**config.mk**
```make
export PLATFORM = asap7
export DESIGN_NAME = uart_cmd_decoder
export DESIGN_NICKNAME = d
export VERILOG_FILES = /design/src/rtl/uart_cmd_decoder.sv
export SDC_FILE = /design/constraint.sdc
export NUM_CORES = 1
export LEC_CHECK = 0
export BUFFER_PORTS_ARGS = -buffer_cell BUFx4_ASAP7_75t_R
export CAP_MARGIN = 20
export CORE_AREA = 1 1 13.6 11.3
export CORNER = BC
export CTS_BUF_LIST = BUFx8_ASAP7_75t_R BUFx16f_ASAP7_75t_R
export CTS_CLUSTER_SIZE = 24
export DETAILED_ROUTE_END_ITERATION = 10
export DIE_AREA = 0 0 14.6 12.3
export PLACE_DENSITY_LB_ADDON = 0.25
export SYNTH_ARGS = -nofsm -noshare
export SYNTH_HDL_FRONTEND = slang
export SYNTH_SLANG_ARGS = --single-unit
```
**constraint.sdc**
```tcl
# times in ps, capacitances in fF
create_clock -name clk -period 340 [get_ports clk]
set_input_delay 34 -clock clk [delete_from_list [all_inputs] [get_ports clk]]
set_output_delay 34 -clock clk [all_outputs]
set_load 2 [all_outputs]
```
**src/rtl/uart_cmd_decoder.sv**
```systemverilog
// Decodes UART keystrokes (WASD, hjkl, ANSI arrows, new-game, difficulty) into
// game commands; moves are queued and issued one at a time, gated by i_ack.
module uart_cmd_decoder #(
  parameter int unsigned FIFO_DEPTH = 4,
  parameter int unsigned ESC_TMO    = 100000,
  parameter int unsigned ACK_TMO    = 20000000
) (
  input  logic       clk,
  input  logic       rst,
  input  logic [7:0] i_rx_data,
  input  logic       i_rx_valid,
  input  logic       i_ack,
  output logic       o_btnL,
  output logic       o_btnR,
  output logic       o_btnU,
  output logic       o_btnD,
  output logic       o_valid,
  output logic       o_new_game,
  output logic [1:0] o_diff,
  output logic       o_err
);

  localparam int unsigned PTR_W = (FIFO_DEPTH > 1) ? $clog2(FIFO_DEPTH) : 1;
  localparam int unsigned CNT_W = PTR_W + 1;
  localparam int unsigned ESC_W = $clog2(ESC_TMO + 1);
  localparam int unsigned ACK_W = $clog2(ACK_TMO + 1);

  localparam logic [1:0] P_IDLE  = 2'd0;
  localparam logic [1:0] P_ESC   = 2'd1;
  localparam logic [1:0] P_CSI   = 2'd2;
  localparam logic [0:0] I_READY = 1'b0;
  localparam logic [0:0] I_WAIT  = 1'b1;

  localparam logic [1:0] MV_L = 2'b00;
  localparam logic [1:0] MV_R = 2'b01;
  localparam logic [1:0] MV_U = 2'b10;
  localparam logic [1:0] MV_D = 2'b11;

  logic [1:0]       p_state_q, p_state_d;
  logic [ESC_W-1:0] esc_cnt_q, esc_cnt_d;
  logic [0:0]       i_state_q, i_state_d;
  logic [ACK_W-1:0] ack_cnt_q, ack_cnt_d;
  logic [1:0]       mem_q [FIFO_DEPTH];
  logic [1:0]       mem_d [FIFO_DEPTH];
  logic [PTR_W-1:0] rd_ptr_q, rd_ptr_d, wr_ptr_q, wr_ptr_d;
  logic [CNT_W-1:0] count_q, count_d;
  logic [3:0]       btn_q, btn_d;
  logic             valid_q, valid_d;
  logic             new_game_q, new_game_d;
  logic [1:0]       diff_q, diff_d;
  logic             err_q, err_d;

  logic       move_vld, new_game, dec_err, pop, push, overflow, ack_tmo;
  logic [1:0] move_code;
  logic [CNT_W-1:0] count_after_pop;

  // Byte parser: plain keys, ESC '[' x arrow sequences, escape timeout
  always_comb begin
    p_state_d = p_state_q;
    esc_cnt_d = esc_cnt_q;
    move_vld  = 1'b0;
    move_code = MV_L;
    new_game  = 1'b0;
    dec_err   = 1'b0;
    diff_d    = diff_q;
    if (i_rx_valid) begin
      esc_cnt_d = '0;
      case (p_state_q)
        P_IDLE: begin
          case (i_rx_data)
            8'h77, 8'h57, 8'h6B: begin move_vld = 1'b1; move_code = MV_U; end
            8'h73, 8'h53, 8'h6A: begin move_vld = 1'b1; move_code = MV_D; end
            8'h61, 8'h41, 8'h68: begin move_vld = 1'b1; move_code = MV_L; end
            8'h64, 8'h44, 8'h6C: begin move_vld = 1'b1; move_code = MV_R; end
            8'h6E, 8'h4E:        new_game = 1'b1;
            8'h30, 8'h31, 8'h32, 8'h33: diff_d = i_rx_data[1:0];
            8'h1B:               p_state_d = P_ESC;
            8'h0D, 8'h0A, 8'h20: ;
            default:             dec_err = 1'b1;
          endcase
        end
        P_ESC: begin
          if (i_rx_data == 8'h5B) begin
            p_state_d = P_CSI;
          end else if (i_rx_data != 8'h1B) begin
            p_state_d = P_IDLE;
            dec_err   = 1'b1;
          end
        end
        default: begin
          p_state_d = P_IDLE;
          case (i_rx_data)
            8'h41:   begin move_vld = 1'b1; move_code = MV_U; end
            8'h42:   begin move_vld = 1'b1; move_code = MV_D; end
            8'h43:   begin move_vld = 1'b1; move_code = MV_R; end
            8'h44:   begin move_vld = 1'b1; move_code = MV_L; end
            default: dec_err = 1'b1;
          endcase
        end
      endcase
    end else if (p_state_q != P_IDLE) begin
      if (esc_cnt_q == ESC_W'(ESC_TMO - 1)) begin
        p_state_d = P_IDLE;
        esc_cnt_d = '0;
      end else begin
        esc_cnt_d = esc_cnt_q + 1'b1;
      end
    end
  end

  // Issuer: one move in flight; ack is ignored during the pulse cycle itself
  always_comb begin
    i_state_d = i_state_q;
    ack_cnt_d = ack_cnt_q;
    pop       = 1'b0;
    ack_tmo   = 1'b0;
    if (new_game) begin
      i_state_d = I_READY;
      ack_cnt_d = '0;
    end else if (i_state_q == I_READY) begin
      if (count_q != '0) begin
        pop       = 1'b1;
        i_state_d = I_WAIT;
        ack_cnt_d = '0;
      end
    end else if (!valid_q) begin
      if (i_ack) begin
        i_state_d = I_READY;
      end else if (ack_cnt_q == ACK_W'(ACK_TMO - 1)) begin
        i_state_d = I_READY;
        ack_tmo   = 1'b1;
      end else begin
        ack_cnt_d = ack_cnt_q + 1'b1;
      end
    end
  end

  // Move FIFO; fullness is judged after this cycle's pop
  always_comb begin
    mem_d           = mem_q;
    rd_ptr_d        = rd_ptr_q;
    wr_ptr_d        = wr_ptr_q;
    count_after_pop = count_q - CNT_W'(pop);
    push            = move_vld && (count_after_pop < CNT_W'(FIFO_DEPTH));
    overflow        = move_vld && !push;
    count_d         = count_after_pop + CNT_W'(push);
    if (pop) rd_ptr_d = rd_ptr_q + 1'b1;
    if (push) begin
      mem_d[wr_ptr_q] = move_code;
      wr_ptr_d        = wr_ptr_q + 1'b1;
    end
    if (new_game) begin
      rd_ptr_d = '0;
      wr_ptr_d = '0;
      count_d  = '0;
    end
  end

  always_comb begin
    btn_d      = 4'b0000;
    valid_d    = pop;
    new_game_d = new_game;
    err_d      = dec_err | overflow | ack_tmo;
    if (pop) begin
      case (mem_q[rd_ptr_q])
        MV_L:    btn_d = 4'b1000;
        MV_R:    btn_d = 4'b0100;
        MV_U:    btn_d = 4'b0010;
        default: btn_d = 4'b0001;
      endcase
    end
  end

  always_ff @(posedge clk or posedge rst) begin
    if (rst) begin
      p_state_q  <= P_IDLE;
      esc_cnt_q  <= '0;
      i_state_q  <= I_READY;
      ack_cnt_q  <= '0;
      for (int i = 0; i < int'(FIFO_DEPTH); i++) mem_q[i] <= MV_L;
      rd_ptr_q   <= '0;
      wr_ptr_q   <= '0;
      count_q    <= '0;
      btn_q      <= 4'b0000;
      valid_q    <= 1'b0;
      new_game_q <= 1'b0;
      diff_q     <= 2'b00;
      err_q      <= 1'b0;
    end else begin
      p_state_q  <= p_state_d;
      esc_cnt_q  <= esc_cnt_d;
      i_state_q  <= i_state_d;
      ack_cnt_q  <= ack_cnt_d;
      mem_q      <= mem_d;
      rd_ptr_q   <= rd_ptr_d;
      wr_ptr_q   <= wr_ptr_d;
      count_q    <= count_d;
      btn_q      <= btn_d;
      valid_q    <= valid_d;
      new_game_q <= new_game_d;
      diff_q     <= diff_d;
      err_q      <= err_d;
    end
  end

  assign o_btnL     = btn_q[3];
  assign o_btnR     = btn_q[2];
  assign o_btnU     = btn_q[1];
  assign o_btnD     = btn_q[0];
  assign o_valid    = valid_q;
  assign o_new_game = new_game_q;
  assign o_diff     = diff_q;
  assign o_err      = err_q;

endmodule

```
* Yosys cells after proc, flatten, opt, wreduce, memory -nomap -nowiden
Cells that the tools add are included.
W data, S select, Z words.
** Cells by class
- Multiply operators :: 0
- Add/subtract/negate cells :: 6
- Bitwise logic cells :: 4
- Div/mod/pow operators :: 0
- Shift operators :: 0
- Reductions and logical operators :: 24
- Multiplexer cells :: 59
- Equal/unequal tests :: 36
- Magnitude comparators :: 4
** Operator list (count)
- $mux W25 :: 6
- $eq A8 B7 Y1 const B :: 17
- $mux W17 :: 3
- $eq A8 B6 Y1 const B :: 5
- $mux W2 :: 14
- $add A25 B1 Y25 const B :: 1
- $eq A25 B25 Y1 const B :: 1
- $mux W1 :: 24
- $reduce_or A22 Y1 :: 1
- $add A17 B1 Y17 const B :: 1
- $eq A17 B17 Y1 const B :: 1
- $eq A8 B4 Y1 const B :: 2
- $pmux W2 S3 :: 2
- $pmux W4 S3 :: 1
- $reduce_or A12 Y1 :: 1
- $reduce_bool A2 Y1 :: 5
- $ne A3 B2 Y1 const B :: 3
- $reduce_or A3 Y1 :: 3
- $bwmux W8 :: 1
- $eq A8 B5 Y1 const B :: 1
- $ne A8 B5 Y1 const B :: 1
- $pmux W2 S2 :: 2
- $reduce_and A4 Y1 :: 2
- $reduce_or A4 Y1 :: 2
- other kinds (23) :: 33
** Storage, ports and cells
- Output and inout bits :: 9
- Memories kept :: 0
- Input bits :: 12
- Bits in read-only memories :: 0
- Bits in writable memories :: 0
- Word-level logic and storage cells :: 149
- Register bits after elaboration :: 69
- Bits in latches :: 0

* Logic depth before layout (Yosys ltp)
Gate-level depths: netlist of the first run.
- Depth in word-level cells :: 13
- Mapped depth :: 10
- Depth with buffers taken out :: 7

* Least setup slack after synthesis of the first run
OpenSTA, ideal clock, no wires.
- Kind :: flip-flop to flip-flop
- Start :: register esc_cnt_q[0]
- End :: register esc_cnt_q[14]
- Data required time :: 325.3 ps
- Path slack :: 65.6 ps
- Arrival time :: 259.7 ps
- Path buffers :: 0
- Stages on the path, launching flop included :: 8
- Cell sequence :: DFFASRHQNx1 > OR5x1 > OR4x2 > OR2x2 > OR5x1 > OR3x1 > XOR2x2 > AND2x2
** On the way
- Cells in the longest elaborated chain, start to end :: 4
** Ends and longest elaborated chain
- from (decl) :: RTL line 40 : logic [ESC_W-1:0] esc_cnt_q, esc_cnt_d;
- from (signal assigned) :: RTL line 191 : esc_cnt_q <= esc_cnt_d;
- $add A17 B1 Y17 or $eq A17 B17 Y1 (tied branches) :: RTL line 106, 102
- $mux W17 (*) :: RTL line 102 : if (esc_cnt_q == ESC_W'(ESC_TMO - 1)) begin
- $mux W17 (*) :: RTL line 101 : end else if (p_state_q != P_IDLE) begin
- $mux W17 (*) :: RTL line 66 : if (i_rx_valid) begin
Mark *: on every way between the ends. The rest lies on a longest branch, timed or not. The select of a mux whose other input is x is not followed.
A chain may end at the register's enable or synchronous reset.

* Worst setup path in the final report of the first run
- Start :: register ack_cnt_q[1]
- End :: register ack_cnt_q[18]
** On the way
- Cells in the longest elaborated chain, start to end :: 6
** Ends and longest elaborated chain
- from (decl) :: RTL line 42 : logic [ACK_W-1:0] ack_cnt_q, ack_cnt_d;
- from (signal assigned) :: RTL line 193 : ack_cnt_q <= ack_cnt_d;
- $add A25 B1 Y25 :: RTL line 133 : ack_cnt_d = ack_cnt_q + 1'b1;
- $mux W25 :: RTL line 129 : end else if (ack_cnt_q == ACK_W'(ACK_TMO - 1)) begin
- $mux W25 :: RTL line 127 : if (i_ack) begin
- $mux W25 :: RTL line 126 : end else if (!valid_q) begin
- $mux W25 :: RTL line 120 : end else if (i_state_q == I_READY) begin
- $mux W25 :: RTL line 117 : if (new_game) begin
Parallel ways exist; a longest one is shown, timed or not. The select of a mux whose other input is x is not followed.

==> results.yml, run 1 <==
synth:
  netlist_area_um2: 61.8
  ys_seq_elements: 69
  ys_seq_area_share_pct: 42.3
  synthCells: 442
  ys.warnings.count: 1
  synth_ff_type: "DFFASRHQNx1"
  avgSynthCellArea_um2: 0.140
  synth_async_sr_flop_share_pct: 100
  yosysUniqueCellTypes: 36
sta:
  tightest_slew_ps: 143
  maxSlewViolCount: 0
  relSlewSlack_pct: 55.3
  setup_viol: 0
  fmax_mhz: 3370
  setup_slack_ps: 43.1
  hold_viol: 0
  min_period_over_period_pct: 87.3
  tns_ps: 0
  fin_worst_skew_ps: 2.43
  min_period_ps: 297
  rsz0062_at_grt: "false"
floorplan:
  core_um2: 125
  start_util_pct: 49.4
  ios: 21
  die_area_um2: 180
  die_w_um: 14.6
  rows: 37
  die_h_um: 12.3
final_layout:
  finalNetCount: 539
  fillers: 688
  final_layout_size_suffix_gt1_share_pct: 25.6
  multi_input_area_um2: 32.0
  fin_util_pct: 56.0
  num_antenna_cells: 0
  syn_to_final_growth_pct: 13.4
  final_cell_count_no_fill: 606
  fin_area_um2: 70.1
  seqCellArea_um2: 26.2
placement:
  place_hpwl_um: 784
  dpl_cell_area_um2: 67.9
  placed_cells: 590
  place_ws_ps: 48.6
  gp_congestion: 0.556
  io_buffer_count: 20
detailed_routing:
  drt_iter0_drc: 177
  drt_wl_total_mm: 1.09
  avgRoutedWirePerCell_um: 1.79
  vias: 4342
  antenna_left: 0
  viasPerCell: 7.17
  drc: 0
  dr.pass1.iters: 3
critical_path:
  reg2reg_to: "ack_cnt_q[18]"
  cp_cell_sequence: "OR4x1 -> OR4x1 -> OR4x1 -> AO221x1 -> OR3x1 -> XOR2x2 -> AND2x2"
  r2r-start: "ack_cnt_q[1]"
  r2r_cells: 7
  crit_path_end_kind: "register"
  r2r_slack_ps: 43
  start_kind: "register"
  critPathMaxStageDelay_ps: 55
  critical_path.slowest_cell: "DFFASRHQNx1"
  cp_max_fo: 10
  critical_path_class: "register to register"
  crit_top_cell: "OR4x1"
  worstPathArrival_ps: 325
  cp.required_ps: 368
cts:
  clkSinkCount: 69
  cts_made_buffers: 9
  hold_buffers: 0
  cts_tree: "done"
  clock_latency_ps: 41
  cts-root-buf: "BUFx8"
  clkTransAtPathRegs_ps: 13
  htreeDepth: 3
  cts_resized: 0
  postCtsSetupBuffers: 0
  clock_path_buffers: 2
global_routing:
  grt_pass1_vias: 3892
  grt_max_degree: 55
  grt_first_pass_wirelength_mm: 1.83
  track_usage_pct: 7.78
  grt_overflow_total: 0
power_and_ir_drop:
  leakage_nw: 34.9
  power_density_nw_per_um2: 13500
  peakVddDrop_mv: 3.35
status:
  outcome: "finished clean"
job:
  drv_cap: 0
min_path:
  min_path_type: "input pin to asynchronous set/reset pin"
[metal layers]
metal | global-route usage, % | wire length, um | up-vias
M7 | 0 | 0 | -
M6 | 0 | 0 | 0
M5 | 1.45 | 11 | 0
M4 | 3.51 | 108 | 12
M3 | 13.9 | 506 | 222
M2 | 19.6 | 459 | 2458
M1 | - | - | 1650
[report_power, final]
| part | switching (mW) | internal, mW | total (mW) |
|---|---|---|---|
| logic | 0.181 | 0.176 | 0.357 |
| registers | 0.0535 | 0.274 | 0.327 |
| clock network | 0.129 | 0.132 | 0.261 |
| total | 0.364 | 0.582 | 0.945 |
[stage by stage]
| stage | power [mW] | hold slack (ps) |
|---|---|---|
| final | 0.945 | 5.75 |
| after floorplan | 0.646 | 38.1 |
| after global placement | 0.684 | 39.6 |
| after detailed placement | 0.689 | 39.9 |
| after global routing | 0.980 | 5.26 |
| after CTS | 0.950 | 6.12 |
[flip-flops by register name, summed over array words and instances (netlist names), 2 cells and up]
name       count
ack_cnt_q     25
esc_cnt_q     17
mem_q          8
btn_q          4
count_q        3
o_diff         2
p_state_q      2
rd_ptr_q       2
wr_ptr_q       2
[critical path: cells and delay by family, from the launching register on]
kind	cells	cell delay [ps]
flops	1	55
simple gates	5	155
compound gates	1	43
xor+xnor	1	27
[kinds of logic after synthesis]
logic type	synth area share (%)
compound gates	19.9
buf+inv	5.83
simple gates	26.1
flops	42.3
other cells	0.0708
xor+xnor	5.73
[Yosys cell counts, types with 2 or more instances]
library cell	instances	area, um^2
AND3x1	29	2.54
AO21x1	23	2.01
XOR2x2	10	1.60
BUFx2	13	0.948
OR4x1	18	1.84
DFFASRHQNx1	69	26.2
OR2x2	11	0.962
AND2x2	22	1.92
AO32x1	4	0.467
BUFx3	3	0.262
OAI21x1	23	2.68
AND5x1	2	0.233
NOR2x1	19	1.66
OR3x1	28	2.45
AO211x2	4	0.933
AOI21x1	12	1.40
XNOR2x2	11	1.76
AO221x1	2	0.292
INVx1	49	2.14
OA21x2	20	2.04
AND4x1	17	1.74
OR5x1	3	0.350
OA211x2	11	1.28
OA33x2	2	0.292
NAND2x1	25	2.19
AO22x1	2	0.262
[worst max-delay path by stage]
stage                 start             to  slack [ps]  cells past startpoint
6_report       ack_cnt_q[1]  ack_cnt_q[18]          43                      7
5_1_grt        ack_cnt_q[1]  ack_cnt_q[18]          36                      7
4_1_cts        ack_cnt_q[1]  ack_cnt_q[18]          45                      7
3_5_place_dp   i_rx_data[3]  ack_cnt_q[18]          49                      8
3_3_place_gp   ack_cnt_q[1]  ack_cnt_q[18]          51                      7
2_1_floorplan  esc_cnt_q[0]  esc_cnt_q[14]          66                      7
[cell usage in the layout, fill, tap and decap left out]
cell / count
AO211x2: 4
INVx2: 2
OA211x2: 11
OA31x2: 1
INVx4: 2
OA33x2: 2
OR5x1: 3
OR4x2: 1
AO22x1: 2
AND5x1: 2
INVx5: 2
INVx3: 4
NAND2x1: 25
XNOR2x1: 1
BUFx8: 9
BUFx3: 3
NOR2x1: 19
AO21x1: 23
OAI21x1: 23
AND4x1: 17
BUFx4: 20
OR2x2: 11
XOR2x2: 10
OR4x1: 18
NOR3x1: 1
TIEHIx1: 69
AO32x1: 4
AO31x2: 1
OA21x2: 20
AND2x2: 22
INVx1: 48
OR3x1: 28
AOI221x1: 1
AND3x1: 29
XNOR2x2: 11
DFFASRHQNx1: 69
AO221x1: 2
AOI21x1: 12
[cell type report]
cell class                 count  share of cell area (%)
tap                           74                    3.08
timing repair buffer          23                    3.29
tie                           69                    4.30
clock inverter                 7                   0.853
clock buffer                   9                    2.25
inverter                      51                    3.26
multi-input combinational    304                    45.7
sequential                    69                    37.3
No activity file was read; power rests on OpenSTA's default activity.
==> inputs of run 2 (changes only) <==
CELL_PAD_IN_SITES_DETAIL_PLACEMENT = 1   (was not set)
CELL_PAD_IN_SITES_GLOBAL_PLACEMENT = 1   (was not set)
==> run 2 against run 1 <==
Sequential power hardly changed. Setup slack got worse by 3.3 ps. Core utilization increased by 0.070 points. Global-route usage grew 0.27 points. Critical path depth unchanged. Register-to-register slack got worse by 3 ps. Sequential cell count unchanged. Combinational power up 1%. Sequential share of layout area about the same. Die area unchanged. Design area is 0.12% higher. Critical path type unchanged. Largest cell class unchanged. Largest power group unchanged.
==> results.yml, run 2 (synthesis results as in run 1) <==
global_routing:
  track_usage_pct: 8.04
  grt_overflow_total: 0
  grt_first_pass_wirelength_mm: 1.88
  grt_pass1_vias: 4000
  grt_max_degree: 57
floorplan:
  die_area_um2: 180
  rows: 37
  core_um2: 125
  ios: 21
  die_h_um: 12.3
  die_w_um: 14.6
  start_util_pct: 49.4
critical_path:
  start_kind: "register"
  worstPathArrival_ps: 327
  r2r-start: "ack_cnt_q[1]"
  cp_max_fo: 10
  critical_path_class: "register to register"
  crit_top_cell: "OR4x1"
  cp.required_ps: 367
  crit_path_end_kind: "register"
  r2r_cells: 7
  r2r_slack_ps: 40
  reg2reg_to: "ack_cnt_q[18]"
  critPathMaxStageDelay_ps: 55
  critical_path.slowest_cell: "DFFASRHQNx1"
  cp_cell_sequence: "OR4x1 -> OR4x1 -> OR4x1 -> AO221x1 -> OR3x1 -> XOR2x2 -> AND2x2"
power_and_ir_drop:
  peakVddDrop_mv: 4.19
  leakage_nw: 35.0
  power_density_nw_per_um2: 13500
detailed_routing:
  viasPerCell: 7.01
  drc: 0
  drt_iter0_drc: 104
  dr.max_layer_used: "M5"
  avgRoutedWirePerCell_um: 1.84
  drt_wl_total_mm: 1.12
  antenna_left: 0
  vias: 4254
  wl_m3_um: 563
  dr.pass1.iters: 3
  wl_m2_um: 466
  m4_length_um: 65
final_layout:
  final_layout_size_suffix_gt1_share_pct: 25.7
  num_antenna_cells: 0
  final_cell_count_no_fill: 607
  fin_area_um2: 70.2
  fillers: 879
  max_flop_register: "ack_cnt_q"
  seqCellArea_um2: 26.2
  largest_reg_flops: 25
  layout_common_cells: "69 x DFFASRHQNx1, 69 x TIEHIx1, 48 x INVx1"
  syn_to_final_growth_pct: 13.6
  reg_top3: "ack_cnt_q: 25 flops, esc_cnt_q: 17 flops, mem_q: 8 flops"
  multi_input_area_um2: 32.0
  fin_util_pct: 56.1
  finalNetCount: 540
cts:
  clkTransAtPathRegs_ps: 13
  clock_path_buffers: 2
  cts_made_buffers: 9
  cts_tree: "done"
  postCtsSetupBuffers: 0
  hold_buffers: 0
  clock_latency_ps: 41
  clkSinkCount: 69
  htreeDepth: 3
  cts-root-buf: "BUFx8"
  cts_resized: 0
sta:
  fin_worst_skew_ps: 2.67
  hold_viol: 0
  relSlewSlack_pct: 54.3
  tightest_slew_ps: 146
  min_period_ps: 300
  setup_viol: 0
  fmax_mhz: 3330
  tns_ps: 0
  hold_ws_ps: 6.06
  maxSlewViolCount: 0
  rsz0062_at_grt: "false"
  min_period_over_period_pct: 88.3
placement:
  gp_congestion: 0.529
  place_hpwl_um: 827
  dpl_cell_area_um2: 68.0
  placed_cells: 591
  io_buffer_count: 20
job:
  drv_cap: 0
status:
  outcome: "finished clean"
min_path:
  min_path_type: "input pin to asynchronous set/reset pin"
## run 2: how the worst max path moves through the flow
stage / from / end / slack (ps)
after floorplan: esc_cnt_q[0] / esc_cnt_q[14] / 66
after global placement: ack_cnt_q[1] / ack_cnt_q[18] / 51
after detailed placement: ack_cnt_q[1] / ack_cnt_q[18] / 47
after CTS: ack_cnt_q[1] / ack_cnt_q[18] / 44
after global routing: ack_cnt_q[1] / ack_cnt_q[18] / 33
final: ack_cnt_q[1] / ack_cnt_q[18] / 40
## run 2: report_power, final
group / switching (mW) / internal, mW / total, mW
combinational: 0.186 / 0.176 / 0.362
clock: 0.128 / 0.132 / 0.260
sequential: 0.0544 / 0.274 / 0.328
total: 0.369 / 0.582 / 0.950
## run 2: metrics by stage
stage               power, mW  setup slack, ps
CTS                     0.956             43.6
detailed placement      0.694             47.3
finish                  0.950             39.8
floorplan               0.646             65.6
global route            0.986             33.0
global placement        0.687             50.7
## run 2: layout make-up
| class | instances | area share [%] |
|---|---|---|
| multi-input cells | 304 | 45.6 |
| well taps | 74 | 3.07 |
| clock buffers | 9 | 2.24 |
| repair buffers | 24 | 3.41 |
| tie cells | 69 | 4.30 |
| flip-flops and latches | 69 | 37.3 |
| inverters | 51 | 3.26 |
| clock inverters | 7 | 0.852 |
## run 2: worst max-delay path: cells and delay by family, from the launching register on
family	cells	cell delay, ps
flops	1	55
simple gates	5	156
xor+xnor	1	27
compound gates	1	44
## run 2: routing by layer
metal	track usage (%)	up-vias
M4	2.44	27
M7	0	-
M3	15.9	133
M5	1.98	0
M6	0	0
M1	-	1652
M2	19.1	2442
==> inputs of run 3 (changes only) <==
CORE_AREA = 1 1 14.3 11.8   (was 1 1 13.6 11.3)
DIE_AREA = 0 0 15.3 12.8   (was 0 0 14.6 12.3)
==> run 3 against run 2 <==
Largest power group unchanged. Hold slack improved by 7.2 ps. Sequential cell count did not move. Combinational power is essentially flat.
==> results.yml, run 3 (synthesis results as in run 1) <==
final_layout:
  final_layout_size_suffix_gt1_share_pct: 25.7
  largest_reg_flops: 25
  final_cell_count_no_fill: 611
  max_flop_register: "ack_cnt_q"
  finalNetCount: 540
  syn_to_final_growth_pct: 13.9
  num_antenna_cells: 0
  reg_top3: "ack_cnt_q: 25 flops, esc_cnt_q: 17 flops, mem_q: 8 flops"
  layout_common_cells: "69 x DFFASRHQNx1, 69 x TIEHIx1, 48 x INVx1"
  fillers: 951
detailed_routing:
  drt_wl_total_mm: 1.18
  avgRoutedWirePerCell_um: 1.92
  drc: 0
  dr.pass1.iters: 4
  antenna_left: 0
  drt_iter0_drc: 81
  vias: 4276
  viasPerCell: 7.00
cts:
  cts_resized: 0
  clkSinkCount: 69
  hold_buffers: 0
  htreeDepth: 3
  cts_made_buffers: 9
  cts_tree: "done"
  clkTransAtPathRegs_ps: 13
  clock_path_buffers: 2
  postCtsSetupBuffers: 0
  clock_latency_ps: 41
  cts-root-buf: "BUFx8"
critical_path:
  cp.required_ps: 367
  start_kind: "register"
  worstPathArrival_ps: 324
  r2r_slack_ps: 43
  cp_max_fo: 10
  r2r_cells: 7
  crit_path_end_kind: "register"
  critical_path_class: "register to register"
  reg2reg_to: "ack_cnt_q[18]"
  startpoint: "ack_cnt_q[1]"
  crit_end: "ack_cnt_q[18]"
  r2r-start: "ack_cnt_q[1]"
sta:
  hold_viol: 0
  maxSlewViolCount: 0
  fin_worst_skew_ps: 2.61
  min_period_over_period_pct: 87.3
  rsz0062_at_grt: "false"
  relSlewSlack_pct: 69.8
  min_period_ps: 297
  tightest_slew_ps: 96.5
  setup_viol: 0
  fmax_mhz: 3370
  tns_ps: 0
global_routing:
  m4_usage_pct: 2.17
  grt_first_pass_wirelength_mm: 1.96
  grt_overflow_total: 0
  grt_max_degree: 47
  track_usage_pct: 7.67
  m3_usage_pct: 15.4
  grt_busiest_layer: "M2"
  grt_util_m2_pct: 18.0
  grt_pass1_vias: 4241
power_and_ir_drop:
  leakage_nw: 35.1
  power_density_nw_per_um2: 13600
  peakVddDrop_mv: 3.63
floorplan:
  die_h_um: 12.8
  die_w_um: 15.3
  die_area_um2: 196
  rows: 39
  start_util_pct: 44.4
  ios: 21
  core_um2: 139
placement:
  gp_congestion: 0.527
  placed_cells: 595
  io_buffer_count: 20
  place_hpwl_um: 875
job:
  drv_cap: 0
min_path:
  min_path_type: "input pin to asynchronous set/reset pin"
status:
  outcome: "finished clean"
[run 3: changes by cell type in the layout (fill, tap and decap cells not counted)]
cell and delta:
INVx3 -1, INVx4 -1, BUFx6f +1, BUFx3 -1
INVx2 +2, INVx5 -1, BUFx8 +1
[run 3: how the worst min path moves through the flow]
stage	to	cells after the start	startpoint	slack, ps
2_1_floorplan	ack_cnt_q[11]	1	ack_cnt_q[11]	38
3_3_place_gp	ack_cnt_q[11]	1	ack_cnt_q[11]	40
3_5_place_dp	ack_cnt_q[11]	1	ack_cnt_q[11]	40
4_1_cts	esc_cnt_q[7]	2	rst	14
5_1_grt	esc_cnt_q[7]	2	rst	13
6_report	esc_cnt_q[7]	2	rst	13
[run 3: per-stage QoR]
step                cell area, um^2  utilization, %  hold WS [ps]  setup WS (ps)  total power, mW
floorplan                      64.8               -          38.1           65.6            0.646
global placement               68.2            49.0          39.8           51.1            0.687
detailed placement             68.2            49.0          40.4           46.2            0.695
CTS                            70.4            50.5          14.4           43.2            0.961
global route                   70.4            50.5          12.6           35.5            0.991
finish                         70.4            50.5          13.3           43.1            0.954
[run 3: final cells by class]
type	count	area (um^2)	share of cell area [%]
clock buffer	10	1.75	2.48
timing repair buffer	24	2.45	3.48
tap	78	2.27	3.23
sequential	69	26.2	37.2
clock inverter	6	0.452	0.642
tie	69	3.02	4.29
inverter	51	2.29	3.25
multi-input combinational	304	32.0	45.5
[run 3: where the power goes]
group | internal (mW) | total [mW] | switching, mW
sequential | 0.274 | 0.327 | 0.0537
combinational | 0.176 | 0.362 | 0.186
clock | 0.141 | 0.264 | 0.123
[run 3: worst max-delay path, cell delays in order, from the launching register on]
cell         delay (ps)
DFFASRHQNx1          54
OR4x1                38
OR4x1                39
OR4x1                28
AO221x1              43
OR3x1                36
XOR2x2               27
AND2x2               14
[run 3: routing by layer]
metal	wire (um)	share of wire [%]
M3	598	51
M6	0	0
M2	491	42
M7	0	0
M4	62	5.3
M5	23	2.0
